==> config.mk <==
export PLATFORM = asap7
export DESIGN_NAME = handshake_src_packer
export DESIGN_NICKNAME = d
export VERILOG_FILES = /design/src/rtl/handshake_src_packer_pkg.sv /design/src/rtl/sync_word_fifo.sv /design/src/rtl/handshake_src_packer.sv
export SDC_FILE = /design/constraint.sdc
export NUM_CORES = 1
export LEC_CHECK = 0
export ABC_AREA = 1
export BUFFER_PORTS_ARGS = -buffer_cell BUFx2_ASAP7_75t_R
export CORE_ASPECT_RATIO = 1.5
export CORE_MARGIN = 1
export CORE_UTILIZATION = 48
export CORNER = WC
export DETAILED_ROUTE_END_ITERATION = 7
export PLACE_DENSITY = 0.67
export SYNTH_ARGS = -nofsm -noshare
export SYNTH_HDL_FRONTEND = slang
export SYNTH_SLANG_ARGS = --single-unit
==> constraint.sdc <==
# times in ps, capacitances in fF
create_clock -name clk -period 1010 [get_ports clk]
set_input_delay 0 -clock clk [delete_from_list [all_inputs] [get_ports clk]]
set_output_delay 0 -clock clk [all_outputs]
set_load 3 [all_outputs]
==> src/rtl/handshake_src_packer_pkg.sv <==
// Shared types and helpers for the handshake source packer and its word FIFO.
package handshake_src_packer_pkg;

    typedef enum logic [1:0] {
        StIdle     = 2'd0,
        StWaitLow  = 2'd1,
        StWaitHigh = 2'd2
    } state_e;

    function automatic int unsigned bytes_per_word(input int unsigned width);
        return width / 8;
    endfunction

endpackage

==> src/rtl/sync_word_fifo.sv <==
// Single-clock word FIFO; same-cycle push and pop allowed, push into a full FIFO
// is only taken when a pop frees the slot on the same edge.
module sync_word_fifo #(
    parameter int unsigned WIDTH = 32,
    parameter int unsigned DEPTH = 4
) (
    input  logic                     clk,
    input  logic                     rst,
    input  logic                     i_push,
    input  logic [WIDTH-1:0]         i_data,
    input  logic                     i_pop,
    output logic [WIDTH-1:0]         o_head,
    output logic [$clog2(DEPTH):0]   o_cnt,
    output logic                     o_full,
    output logic                     o_empty
);

    localparam int unsigned PTR_W = $clog2(DEPTH);
    localparam int unsigned CNT_W = PTR_W + 1;

    logic [WIDTH-1:0] r_mem [DEPTH];
    logic [PTR_W-1:0] r_wptr;
    logic [PTR_W-1:0] r_rptr;
    logic [CNT_W-1:0] r_cnt;
    logic             w_do_push;
    logic             w_do_pop;

    assign o_empty   = (r_cnt == '0);
    assign o_full    = (r_cnt == CNT_W'(DEPTH));
    assign o_cnt     = r_cnt;
    assign o_head    = r_mem[r_rptr];
    assign w_do_pop  = i_pop && !o_empty;
    assign w_do_push = i_push && (!o_full || w_do_pop);

    always_ff @(posedge clk) begin
        if (w_do_push) begin
            r_mem[r_wptr] <= i_data;
        end
    end

    // Pointers wrap naturally because DEPTH is a power of two.
    always_ff @(posedge clk or posedge rst) begin
        if (rst) begin
            r_wptr <= '0;
            r_rptr <= '0;
            r_cnt  <= '0;
        end else begin
            if (w_do_push) begin
                r_wptr <= r_wptr + 1'b1;
            end
            if (w_do_pop) begin
                r_rptr <= r_rptr + 1'b1;
            end
            r_cnt <= r_cnt + CNT_W'(w_do_push) - CNT_W'(w_do_pop);
        end
    end

endmodule

==> src/rtl/handshake_src_packer.sv <==
// Source-domain front end: packs bytes little-endian into words, buffers them and
// issues one word per sready/sidle handshake, holding din for the whole transaction.
module handshake_src_packer
    import handshake_src_packer_pkg::*;
#(
    parameter int unsigned WIDTH = 32,
    parameter int unsigned DEPTH = 4,
    parameter int unsigned CNT_W = 16
) (
    input  logic                     clk,
    input  logic                     rst,
    input  logic                     in_valid,
    input  logic [7:0]               in_data,
    output logic                     in_ready,
    input  logic                     sidle,
    output logic                     sready,
    output logic [WIDTH-1:0]         din,
    output logic                     busy,
    output logic [$clog2(DEPTH):0]   fifo_cnt,
    output logic [CNT_W-1:0]         sent_cnt
);

    localparam int unsigned BPW    = bytes_per_word(WIDTH);
    localparam int unsigned IDX_W  = (BPW > 1) ? $clog2(BPW) : 1;
    localparam int unsigned FCNT_W = $clog2(DEPTH) + 1;
    localparam logic [IDX_W-1:0] LAST_IDX = IDX_W'(BPW - 1);

    state_e             r_state;
    state_e             w_state_nxt;
    logic [IDX_W-1:0]   r_idx;
    logic [WIDTH-1:0]   r_part;
    logic [WIDTH-1:0]   w_word;
    logic               r_sready;
    logic [WIDTH-1:0]   r_din;
    logic [CNT_W-1:0]   r_sent_cnt;
    logic               r_busy;
    logic               w_accept;
    logic               w_last;
    logic               w_push;
    logic               w_pop;
    logic               w_launch;
    logic [WIDTH-1:0]   w_head;
    logic [FCNT_W-1:0]  w_fifo_cnt;
    logic [FCNT_W-1:0]  w_cnt_nxt;
    logic               w_full;
    logic               w_empty;

    sync_word_fifo #(
        .WIDTH (WIDTH),
        .DEPTH (DEPTH)
    ) u_fifo (
        .clk     (clk),
        .rst     (rst),
        .i_push  (w_push),
        .i_data  (w_word),
        .i_pop   (w_pop),
        .o_head  (w_head),
        .o_cnt   (w_fifo_cnt),
        .o_full  (w_full),
        .o_empty (w_empty)
    );

    // Only the completing byte can stall; a same-edge pop frees the slot it needs.
    assign w_last   = (r_idx == LAST_IDX);
    assign in_ready = !(w_full && w_last) || w_pop;
    assign w_accept = in_valid && in_ready;
    assign w_push   = w_accept && w_last;

    always_comb begin
        w_word = r_part;
        w_word[8*r_idx +: 8] = in_data;
    end

    always_ff @(posedge clk or posedge rst) begin
        if (rst) begin
            r_idx  <= '0;
            r_part <= '0;
        end else if (w_accept) begin
            if (w_last) begin
                r_idx  <= '0;
                r_part <= '0;
            end else begin
                r_idx  <= r_idx + 1'b1;
                r_part <= w_word;
            end
        end
    end

    always_comb begin
        w_state_nxt = r_state;
        w_launch    = 1'b0;
        w_pop       = 1'b0;
        unique case (r_state)
            StIdle: begin
                if (!w_empty && sidle) begin
                    w_launch    = 1'b1;
                    w_state_nxt = StWaitLow;
                end
            end
            StWaitLow: begin
                if (!sidle) begin
                    w_state_nxt = StWaitHigh;
                end
            end
            StWaitHigh: begin
                if (sidle) begin
                    w_pop       = 1'b1;
                    w_state_nxt = StIdle;
                end
            end
            default: w_state_nxt = StIdle;
        endcase
    end

    assign w_cnt_nxt = w_fifo_cnt + FCNT_W'(w_push) - FCNT_W'(w_pop);

    // The head is popped only at completion, so din keeps the launched word.
    always_ff @(posedge clk or posedge rst) begin
        if (rst) begin
            r_state    <= StIdle;
            r_sready   <= 1'b0;
            r_din      <= '0;
            r_sent_cnt <= '0;
            r_busy     <= 1'b0;
        end else begin
            r_state  <= w_state_nxt;
            r_sready <= w_launch;
            if (w_launch) begin
                r_din <= w_head;
            end
            if (w_pop) begin
                r_sent_cnt <= r_sent_cnt + 1'b1;
            end
            r_busy <= (w_state_nxt != StIdle) || (w_cnt_nxt != '0);
        end
    end

    assign sready   = r_sready;
    assign din      = r_din;
    assign busy     = r_busy;
    assign fifo_cnt = w_fifo_cnt;
    assign sent_cnt = r_sent_cnt;

endmodule

### Yosys cells after proc, flatten, opt, wreduce, memory -nomap -nowiden

Memories as Yosys holds them, arrays and structs flattened. A register that Yosys moved wholly into a read port is not among the register bits.
Index checks and enable logic that the tools add are counted.
W data, S select, Z words.

| word-level totals | value |
|---|---|
| bits in registers | 61 |
| bits in writable memories | 128 |
| input bits | 12 |
| output and inout bits | 54 |
| logic and storage cells | 54 |
| memories kept | 1 |

| operators by class | value |
|---|---|
| add/sub/neg operators | 9 |
| eq/ne operators | 4 |
| shift-type cells | 2 |
| mux-type cells | 13 |
| reductions and logical operators | 16 |

Memory list:

| name | words | width | read ports | clocked after memory_dff | wr ports | RTL line | RTL |
|---|---|---|---|---|---|---|---|
| u_fifo.r_mem | 4 | 32 | 1 | 1 | 1 | sync_word_fifo.sv:21 | `logic [WIDTH-1:0] r_mem [DEPTH];` |

Operators with widths:

| operator | count |
|---|---|
| $neg A5 Y34 | 1 |
| $shift A8 B34 Y32 const A | 1 |
| $shiftx A8 B34 Y32 | 1 |
| $bwmux W32 | 1 |
| $mux W32 | 1 |
| $add A16 B1 Y16 const B | 1 |
| $mux W2 | 4 |
| $add A2 B1 Y2 const B | 3 |
| $add A3 B1 Y3 | 2 |
| $logic_and A1 B1 Y1 | 6 |
| $mux W1 | 6 |
| $pmux W2 S3 | 1 |
| $sub A3 B1 Y3 | 2 |
| $eq A2 B2 Y1 const B | 2 |
| $eq A3 B3 Y1 const B | 1 |
| $logic_not A1 Y1 | 3 |
| $logic_not A3 Y1 | 1 |
| $logic_or A1 B1 Y1 | 3 |
| $reduce_bool A3 Y1 | 1 |
| $eq A2 B1 Y1 const B | 1 |
| $logic_not A2 Y1 | 1 |
| $reduce_bool A2 Y1 | 1 |

### Depth between registers and ports, before layout

Gate-level depths: netlist (run 1).

| logic depth | value |
|---|---|
| word-level depth | 10 |
| gate-level depth with buffers | 8 |

### Modules after synthesis

From an unflattened synthesis (run 1), not the netlist that was laid out.

| unflattened totals | value |
|---|---|
| cells, all modules | 1267 |
| area total of the unflattened synthesis | 162.727 um^2 |

By module, submodules not included:

| module | times used | cells an instance | area an instance (um^2) |
|---|---|---|---|
| sync_word_fifo | 1 | 829 | 99.873 |
| handshake_src_packer | 1 | 438 | 62.854 |

### Worst setup path before layout (run 1)

No wires, ideal clock.

| timing | value |
|---|---|
| path type | register to register |
| start | reg r_state[1] |
| end | reg u_fifo.r_cnt[2], in the netlist u_fifo.o_cnt[2] |
| library setup time | 34.6 ps |
| arrival time | 439.1 ps |
| slack | 536.3 ps |
| cell stages (with the launch flop) | 9 |
| buffers on the path | 0 |
| period minus slack after synthesis | 473.7 ps |
| path through | DFFASRHQNx1 > INVx1 > NAND3x2 > INVx1 > NAND2x1 > XOR2x2 > NOR2x1 > FAx1 > XOR2x2 |

| between the ends | value |
|---|---|
| cells in the longest elaborated chain, start to end | 8 |

Ends and longest elaborated chain:

| item | RTL line | RTL |
|---|---|---|
| from (decl) | handshake_src_packer.sv:28 | `state_e r_state;` |
| from (signal assigned) | handshake_src_packer.sv:120 | `r_state <= StIdle;` |
| from (signal assigned) | handshake_src_packer.sv:126 | `r_state <= w_state_nxt;` |
| $eq A2 B2 Y1 * | handshake_src_packer.sv:93 | `unique case (r_state)` |
| $mux W1 * | handshake_src_packer.sv:93 |  |
| $logic_or A1 B1 Y1 | handshake_src_packer.sv:65 | `assign in_ready = !(w_full && w_last) \|\| w_pop;` |
| $logic_and A1 B1 Y1 | handshake_src_packer.sv:66 | `assign w_accept = in_valid && in_ready;` |
| $logic_and A1 B1 Y1 | handshake_src_packer.sv:67 | `assign w_push = w_accept && w_last;` |
| $logic_and A1 B1 Y1 | sync_word_fifo.sv:33 | `assign w_do_push = i_push && (!o_full \|\| w_do_pop);` |
| $add A3 B1 Y3 | sync_word_fifo.sv:54 | `r_cnt <= r_cnt + CNT_W'(w_do_push) - CNT_W'(w_do_pop);` |
| $sub A3 B1 Y3 * | sync_word_fifo.sv:54 |  |
| to (signal assigned) | sync_word_fifo.sv:54 |  |
| to (decl) | sync_word_fifo.sv:24 | `logic [CNT_W-1:0] r_cnt;` |

Mark *: on every way between the ends. The rest lies on a longest branch, timed or not.
A chain may end at the register's enable or synchronous reset.

### Worst setup path in the final report (run 1)

| timing | value |
|---|---|
| start | reg r_idx[0] |
| end | mem u_fifo.r_mem[1][17] |

| between the ends | value |
|---|---|
| cells in the longest elaborated chain, start to end | 9 |

Ends and longest elaborated chain:

| item | RTL line | RTL |
|---|---|---|
| from (decl) | handshake_src_packer.sv:30 | `logic [IDX_W-1:0] r_idx;` |
| from (signal assigned) | handshake_src_packer.sv:83 | `r_idx <= r_idx + 1'b1;` |
| branches (longest 9 deep; another with $neg A5 Y34) | - |  |
| to (decl) | sync_word_fifo.sv:21 |  |

Several ways; the timed one is not identified.

==> results of run 1 <==
## area by class of cell
type                            instances  area, um^2  share of cell area (%)
Multi-Input combinational cell        704        71.1                    41.7
Tap cell                              162        4.72                    2.77
Sequential cell                       221        72.6                    42.6
Clock buffer                           19        4.24                    2.49
Clock inverter                          3       0.321                   0.188
Inverter                              136        6.11                    3.58
Tie cell                               93        4.07                    2.39
Timing Repair Buffer                   98        7.41                    4.34
## registers in the layout, indices dropped and copies added, names as in the netlist
| signal | cells |
|---|---|
| u_fifo.r_mem | 128 |
| din | 32 |
| r_part | 32 |
| sent_cnt | 16 |
| u_fifo.o_cnt | 3 |
| r_idx | 2 |
| r_state | 2 |
| u_fifo.r_rptr | 2 |
| u_fifo.r_wptr | 2 |
| busy | 1 |
| sready | 1 |
## layer usage
layer	wire length (um)	up-vias	track usage, %
M1	-	3894	-
M2	1130	5801	20.1
M3	1700	443	21.2
M4	216	53	1.47
M5	53	0	1.38
M6	0	0	0
M7	0	-	0
## repair_timing
item | in CTS | in global routing
setup buffers | 0 | 0
hold endpoints to repair | 182 | 0
hold buffers | 17 | 0
## path summary, 6_finish.rpt
| check | slack, ps | depth (start not counted) | to | from |
|---|---|---|---|---|
| min in group asynchronous | 21 | 6 | sent_cnt[0] | rst |
| min reg2reg | 81 | 1 | r_part[21] | r_part[21] |
| min | 1 | 6 | r_state[0] | sidle |
| max | 308 | 6 | u_fifo.r_mem[1][17] | r_idx[0] |
| max reg2reg | 308 | 6 | u_fifo.r_mem[1][17] | r_idx[0] |
| max in group asynchronous | 917 | 6 | din[29] | rst |
## cell families (layout without fill, tap and decap cells)
logic type | after synthesis | after routing
xor gates and xnor gates | 22 | 22
AOI/OAI and AO/OA | 452 | 452
other | 1 | 93
adders and majority gates | 1 | 1
buffers and inverters | 216 | 256
DFF | 221 | 221
and+or+nand+nor | 229 | 229
## worst max-delay path: stages, from the launching register on
cell and delay, ps:
DFFASRHQNx1 131, NOR2x2 102, INVx5 62, AOI211x1 102, NAND2x1 136, BUFx3 98
OAI21x1 29
## per-stage QoR
stage	hold WS [ps]	util [%]	total power [mW]	worst slack [ps]
2_1_floorplan	17.2	-	0.876	536
3_3_place_gp	59.9	51.2	0.935	334
3_5_place_dp	59.5	51.2	0.941	324
4_1_cts	1.93	53.1	1.08	315
5_1_grt	4.31	53.1	1.11	281
6_report	1.20	53.1	1.07	308
## power groups by stage
stage	registers [mW]	logic (mW)	clock network (mW)
4_1_cts	0.405	0.533	0.139
6_report	0.404	0.530	0.138
5_1_grt	0.410	0.560	0.144
2_1_floorplan	0.403	0.474	0
3_3_place_gp	0.410	0.526	0
3_5_place_dp	0.411	0.530	0
## placed cells by master (no fill, tap or decap), drive strengths merged, types with 2 or more instances in the layout
cell type  count
OR2            2
XOR2          22
DFFASRHQN     93
BUF          117
AO21         220
OR3           27
AND2           6
AND3          37
TIEHI         93
AOI21          2
INV          139
NOR3           2
NAND3          6
OA21          10
NOR2         115
NAND2         33
OAI21        219
DFFHQN       128
==> flow_summary.yaml, run 1 <==
outcome:
  status: "finished clean"
floorplanning:
  die_h_um: 24.1
  rows: 81
  ioPinCount: 66
  start_util_pct: 48.8
  fp.dieW_um: 16.7
  coreArea_um2: 321
  dieArea_um2: 404
finish:
  fin_nets: 1280
  layout.cells.non_filler: 1436
  fillers: 1675
  areaGrowthSynthToFinish_pct: 8.88
  drive_gt1_share_pct: 13.4
  design_area_um2: 171
  antennaDiodeCount: 0
worst_setup_path:
  worstSetupPathType: "reg -> reg"
  crit_required_ps: 1096
  crit_fanout: 26
  end_kind: "register"
  worst_ep_arrival_time_ps: 787
  crit_path_start_kind: "register"
yosys:
  ys_top_cells_by_area: "DFFHQNx1 24%, DFFASRHQNx1 23%, OAI21x1 16%"
  ys_ff_latch: 221
  synth_area_um2: 157
  synthFlopType: "DFFHQNx1"
  synth_adder_area_share_pct: 0.130
  synthTopCellsByCount: "220 x AO21x1, 219 x OAI21x1, 134 x INVx1"
  synth_most_common_cell: "AO21x1"
  synthSimpleGateAreaFrac_pct: 13.5
  seq_area_frac_synth_pct: 46.3
  synth_comb_area_leader: "compound AO/OA/AOI/OAI gates"
  syn_avg_cell_area_um2: 0.137
  syn-instance-count: 1142
  synthArstFlopShare_pct: 42.1
  ys.warnings.count: 1
  synthDistinctLibCells: 28
  yosysTopAreaCellShare_pct: 23.8
  yosysTopAreaCell: "DFFHQNx1"
  synth_xor_area_share_pct: 2.25
  synth_compound_gate_area_share_pct: 29.5
sta:
  slew_violations: 0
  setup_viol: 0
  rsz0062_at_grt: "no"
  slew_headroom_pct: 5.01
  finalClockSkew_ps: 11.5
  max_freq_ghz: 1.42
  fin_crit_ps: 702
  fin_tns_setup_ps: 0
  worst_pin_slew_ps: 304
  period_share_pct: 69.5
  hold_viol_final: 0
clock_network:
  cts.htree.levels: 1
  clock_sinks: 221
  cts_root_buffer: "BUFx8"
  clk_pin_slew_ps: 24
  clk_latency_ps: 117
  max-clock-path-buffers: 3
  cts_buffers: 13
  cts_tree: "done"
drt:
  avgViaCountPerCell: 7.10
  via_count: 10200
  drtIter0Drc: 129
  routed_wl_um: 3100
  dr.pass1.iters: 3
  drc_errors: 0
  drtAntennaViolNets: 0
  routedWlPerCell_um: 2.16
grt:
  gr-total-overflow: 0
  grt_max_degree: 68
  grt_pass1_wl_um: 4890
  grt.total_usage_pct: 9.16
  grt_pass1_vias: 9441
power:
  leakagePower_nw: 1670
  pwr-share-seq_pct: 37.7
  clkPwrFrac_pct: 12.9
  switching_share_pct: 41.0
  power_density_mw_per_mm2: 6290
  power.switching_mw: 0.440
  irDropWorstVdd_uv: 2040
  p_int_mw: 0.631
  p_comb_share_pct: 49.4
flow_run:
  max_cap_violations: 0
place:
  portBuffers: 65
  dp_cells: 1397
  placed_area_um2: 165
  finalWeightedCongestion: 0.563
  dp_hpwl_um: 2030
min_path:
  hold_class: "in -> reg"
Power figures use the tool's default switching activity.
==> run 2: changes to the inputs <==
--- a/config.mk
+++ b/config.mk
@@ -5,7 +5,7 @@
 export SDC_FILE = /design/constraint.sdc
 export NUM_CORES = 1
 export LEC_CHECK = 0
-export ABC_AREA = 1
+export ABC_AREA = 0
 export BUFFER_PORTS_ARGS = -buffer_cell BUFx2_ASAP7_75t_R
 export CORE_ASPECT_RATIO = 1.5
 export CORE_MARGIN = 1
==> constraint.sdc (replaced) <==
# times in ps, capacitances in fF
create_clock -name clk -period 690 [get_ports clk]
set_input_delay 0 -clock clk [delete_from_list [all_inputs] [get_ports clk]]
set_output_delay 0 -clock clk [all_outputs]
set_load 3 [all_outputs]
==> run 2 against run 1 <==
Effect of this change: die area down 2.4%; worst setup slack got worse by 190 ps; maximum frequency grew 23%; largest power group unchanged; via count is 3.8% lower.
==> flow_summary.yaml, run 2 <==
yosys:
  synthArstFlopShare_pct: 42.1
  yosysTopAreaCellShare_pct: 24.5
  seq_area_frac_synth_pct: 47.6
  syn-instance-count: 1101
  synthTopCellsByCount: "162 x AOI21x1, 138 x INVx1, 128 x DFFHQNx1"
  synthFlopType: "DFFHQNx1"
  ys_top_cells_by_area: "DFFHQNx1 24%, DFFASRHQNx1 23%, AOI21x1 12%"
  synth_area_um2: 152
  syn_avg_cell_area_um2: 0.138
  synthDistinctLibCells: 29
  yosysTopAreaCell: "DFFHQNx1"
  ys_ff_latch: 221
  synth_most_common_cell: "AOI21x1"
  ys.warnings.count: 1
finish:
  multi_input_area_um2: 67.7
  utilization_pct: 53.7
  antennaDiodeCount: 0
  regArea_um2: 72.6
  fillers: 1735
  drive_gt1_share_pct: 25.1
  layout.cells.non_filler: 1400
  top_register: "u_fifo.r_mem"
  design_area_um2: 168
  final_common_cell: "AOI21x1"
  layout_common_cells: "162 x AOI21x1, 135 x INVx1, 128 x DFFHQNx1"
  fin_nets: 1247
  largest_reg_flops: 128
  areaGrowthSynthToFinish_pct: 10.2
sta:
  period_share_pct: 83.0
  fin_crit_ps: 573
  hold_viol_final: 0
  fin_tns_setup_ps: 0
  setup_viol: 0
  slew_headroom_pct: 10.2
  slew_violations: 0
  rsz0062_at_grt: "no"
  finalClockSkew_ps: 9.88
  worst_pin_slew_ps: 287
  max_freq_ghz: 1.75
drt:
  routed_wl_um: 2930
  drtAntennaViolNets: 0
  drtIter0Drc: 111
  avgViaCountPerCell: 7.00
  via_count: 9804
  routedWlPerCell_um: 2.09
  drc_errors: 0
  dr.pass1.iters: 3
clock_network:
  ctsResizeCount: 0
  cts_buffers: 13
  cts_root_buffer: "BUFx8"
  cts.htree.levels: 1
  cts_setup_buffers: 0
  clk_latency_ps: 113
  clk_pin_slew_ps: 25
  max-clock-path-buffers: 3
  clock_sinks: 221
  cts_tree: "done"
floorplanning:
  fp.dieW_um: 16.5
  dieArea_um2: 394
  start_util_pct: 48.7
  ioPinCount: 66
  coreArea_um2: 313
  die_h_um: 23.8
  rows: 80
outcome:
  status: "finished clean"
min_path:
  hold-path-endpoint: "r_idx[1]"
  hp-start: "in_valid"
  hold_class: "in -> reg"
  worstHoldPathCells: 4
grt:
  grt_pass1_wl_um: 4700
  grt.total_usage_pct: 8.98
  gr-total-overflow: 0
  grt_pass1_vias: 8859
  grt_max_degree: 97
worst_setup_path:
  r2r_slack_ps: 117
  end_kind: "register"
  timing.critical_path.slowest_cell_delay_ps: 125
  crit_path_top_delay_cell: "DFFASRHQNx1"
  crit_path_start_kind: "register"
  cp-startpoint: "r_state[1]"
  path_depth: 6
  reg2reg_from: "r_state[1]"
  path_buf_inv: 2
  rr_worst_depth: 6
  crit_required_ps: 790
  cp_top_family: "simple AND/OR/NAND/NOR gates"
  cp_cell_sequence: "INVx1, AND3x1, OA211x2, AND2x2, BUFx6f, AOI21x1"
  reg2reg_to: "u_fifo.r_mem[3][6]"
  worst_ep_arrival_time_ps: 673
  crit_fanout: 18
  worstSetupPathType: "reg -> reg"
flow_run:
  max_cap_violations: 0
power:
  irDropWorstVdd_uv: 2680
  leakagePower_nw: 1710
  power_density_mw_per_mm2: 8560
place:
  finalWeightedCongestion: 0.530
  dp_cells: 1354
  placed_area_um2: 162
  portBuffers: 65
  dp_hpwl_um: 1960
-- run 2: cell count changes after synthesis, sizes merged, moves of 6 or more --
cell / before / now
AO21: 220 / 73
AOI21: 2 / 162
AND2: 6 / 48
OR3: 27 / 34
XOR2: 22 / 1
NOR2: 115 / 21
OAI21: 219 / 27
OA211: 0 / 67
OA21: 10 / 33
AND3: 37 / 115
NAND3: 6 / 0
XNOR2: 0 / 19
NAND2: 33 / 41
-- run 2: area by class of cell --
type / instances / share of cell area (%)
multi-input combinational: 658 / 40.3
clock buffer: 19 / 2.60
clock inverter: 2 / 0.104
inverter: 138 / 3.64
tie: 93 / 2.42
timing repair buffer: 109 / 4.97
tap: 160 / 2.78
sequential: 221 / 43.2
-- run 2: per-layer routing --
layer  GRT usage, %  wire length (um)  up-vias
M4             1.63               206       31
M7                0                 0        -
M5             1.03                32        0
M3             19.4              1530      398
M6                0                 0        0
M2             21.4              1160     5520
M1                -                 -     3855
-- run 2: through the flow --
stage	power, mW	hold slack [ps]	worst slack, ps
floorplan	1.16	9.57	199
global placement	1.24	37.7	136
detailed placement	1.25	38.2	133
CTS	1.44	1.21	124
global route	1.50	1.19	97.2
finish	1.44	2.37	117
-- run 2: worst max-delay path by stage --
stage	end	slack (ps)
after floorplan	u_fifo.o_cnt[2]	199
after global placement	u_fifo.r_mem[3][15]	136
after detailed placement	u_fifo.r_mem[3][6]	133
after CTS	u_fifo.r_mem[3][6]	124
after global routing	u_fifo.r_mem[2][27]	97
final	u_fifo.r_mem[3][6]	117
-- run 2: what timing repair did --
| item | in CTS | in global routing |
|---|---|---|
| hold endpoints to repair | 75 | 0 |
| hold buffers | 25 | 0 |
| endpoints found under the setup margin | 0 | 0 |
-- run 2: cells by family after synthesis --
family | count (synthesis) | share of synthesized area (%)
AO/OA/AOI/OAI | 365 | 26.4
adder cells (fa/ha/maj) | 1 | 0.134
other | 1 | 0.0287
buffers and inverters | 221 | 7.94
XOR/XNOR | 20 | 2.12
flip-flops | 221 | 47.6
AND/OR/NAND/NOR | 272 | 15.8
-- run 2: where the power goes --
| part | internal (mW) | total (mW) | switching [mW] |
|---|---|---|---|
| sequential | 0.512 | 0.608 | 0.0951 |
| clock | 0.103 | 0.202 | 0.0991 |
| combinational | 0.279 | 0.627 | 0.347 |
| total | 0.894 | 1.44 | 0.542 |
-- run 2: worst min-delay path: stages --
cell and delay [ps]:
BUFx2 23, BUFx2 34, BUFx2 32, OA211x2 47
==> run 3: changes to the inputs <==
--- a/config.mk
+++ b/config.mk
@@ -12,7 +12,7 @@
 export CORE_UTILIZATION = 48
 export CORNER = WC
 export DETAILED_ROUTE_END_ITERATION = 7
-export PLACE_DENSITY = 0.67
+export PLACE_DENSITY = 0.7
 export SYNTH_ARGS = -nofsm -noshare
 export SYNTH_HDL_FRONTEND = slang
 export SYNTH_SLANG_ARGS = --single-unit
==> constraint.sdc (replaced) <==
# times in ps, capacitances in fF
create_clock -name clk -period 500 [get_ports clk]
set_input_delay 0 -clock clk [delete_from_list [all_inputs] [get_ports clk]]
set_output_delay 0 -clock clk [all_outputs]
set_load 3 [all_outputs]
==> run 3 against run 2 <==
Effect of this change: first-iteration DRC count increased by 88%; largest power group unchanged; worst setup slack got worse by 95 ps; sequential share of layout area is 0.43 points lower; register-to-register slack lost 95 ps; hold slack improved by 12 ps; total power rose by 39%; cell area is 1.0% higher; largest cell class unchanged; via count increased by 0.63%.
==> flow_summary.yaml, run 3 (synthesis gave the netlist of run 2 again) <==
outcome:
  status: "finished clean"
floorplanning:
  coreArea_um2: 313
  dieArea_um2: 394
  die_h_um: 23.8
  ioPinCount: 66
  fp.dieW_um: 16.5
  rows: 80
  start_util_pct: 48.7
min_path:
  hold_class: "in -> reg"
place:
  portBuffers: 65
  dp_cells: 1372
  finalWeightedCongestion: 0.537
  dp_hpwl_um: 1990
grt:
  grt.busiest_layer: "M2"
  grt.total_usage_pct: 8.93
  grt_pass1_vias: 9165
  use_m4_pct: 1.37
  grt_pass1_wl_um: 4710
  gr-total-overflow: 0
  grt_max_degree: 69
  use_m2_pct: 20.4
  gr-usage-m3_pct: 20.1
finish:
  largest_reg_flops: 128
  fin_nets: 1267
  regArea_um2: 72.6
  drive_gt1_share_pct: 26.2
  layout.cells.non_filler: 1419
  antennaDiodeCount: 0
  top_register: "u_fifo.r_mem"
  layout_common_cells: "162 x AOI21x1, 135 x INVx1, 128 x DFFHQNx1"
  areaGrowthSynthToFinish_pct: 11.3
  fillers: 1651
  multi_input_area_um2: 67.7
  final_common_cell: "AOI21x1"
sta:
  slew_headroom_pct: 14.5
  setup_viol: 0
  finalClockSkew_ps: 9.97
  fin_tns_setup_ps: 0
  period_share_pct: 95.6
  worst_pin_slew_ps: 274
  hold_viol_final: 0
  slew_violations: 0
  rsz0062_at_grt: "no"
  hold_ws_ps: 14.8
  max_freq_ghz: 2.09
  fin_crit_ps: 478
clock_network:
  cts.htree.levels: 1
  cts_setup_buffers: 0
  cts_buffers: 13
  max-clock-path-buffers: 3
  cts_root_buffer: "BUFx8"
  clock_sinks: 221
  ctsHoldBuffers: 27
  cts_tree: "done"
  clk_pin_slew_ps: 24
  clk_latency_ps: 113
drt:
  via_count: 9866
  drc_errors: 0
  drtIter0Drc: 209
  avgViaCountPerCell: 6.95
  routed_wl_um: 2910
  routedWlPerCell_um: 2.05
  dr.pass1.iters: 4
  drtAntennaViolNets: 0
worst_setup_path:
  end_kind: "register"
  crit_required_ps: 598
  worstSetupPathType: "reg -> reg"
  crit_fanout: 31
  worst_ep_arrival_time_ps: 576
  crit_path_start_kind: "register"
power:
  power_density_mw_per_mm2: 11800
  leakagePower_nw: 1740
  irDropWorstVdd_uv: 4420
flow_run:
  max_cap_violations: 0
-- run 3: layer usage --
metal	part of all wire (%)	routed length (um)
M2	39	1130
M4	6.7	194
M5	1.2	36
M7	0	0
M6	0	0
M3	53	1540
-- run 3: worst max-delay path, stage by stage, from the launching register on --
cell,delay (ps)
DFFASRHQNx1,126
INVx1,31
AND3x1,64
OA211x2,82
BUFx5,77
AND3x1,55
AOI21x1,16
-- run 3: worst paths after layout --
path / cells after the start / slack [ps] / end / startpoint
worst max register to register: 6 / 22 / u_fifo.r_mem[2][9] / r_state[1]
max in group asynchronous: 6 / 425 / r_part[23] / rst
min in group asynchronous: 6 / 25 / r_part[6] / rst
worst min register to register: 1 / 75 / u_fifo.r_mem[1][12] / u_fifo.r_mem[1][12]
worst max-delay path: 6 / 22 / u_fifo.r_mem[2][9] / r_state[1]
worst min-delay path: 6 / 15 / r_state[1] / sidle
-- run 3: cell type report --
cell class | count | area share (%)
Sequential cell | 221 | 42.8
Multi-Input combinational cell | 658 | 39.9
Timing Repair Buffer | 129 | 5.86
Inverter | 138 | 3.60
Tap cell | 160 | 2.75
Clock buffer | 18 | 2.65
Tie cell | 93 | 2.40
Clock inverter | 2 | 0.0859
-- run 3: through the flow --
stage               instance area (um^2)  total power, mW  util, %  worst slack (ps)
finish                               170             2.00     54.3              22.2
global route                         170             2.07     54.3              6.02
CTS                                  170             2.00     54.3              25.3
detailed placement                   163             1.73     52.1              31.9
global placement                     163             1.71     52.1              36.9
floorplan                            156             1.60        -              9.10
-- run 3: power breakdown --
part,internal [mW],switching (mW)
registers,0.707,0.129
logic,0.393,0.485
clock network,0.148,0.135
total,1.25,0.749
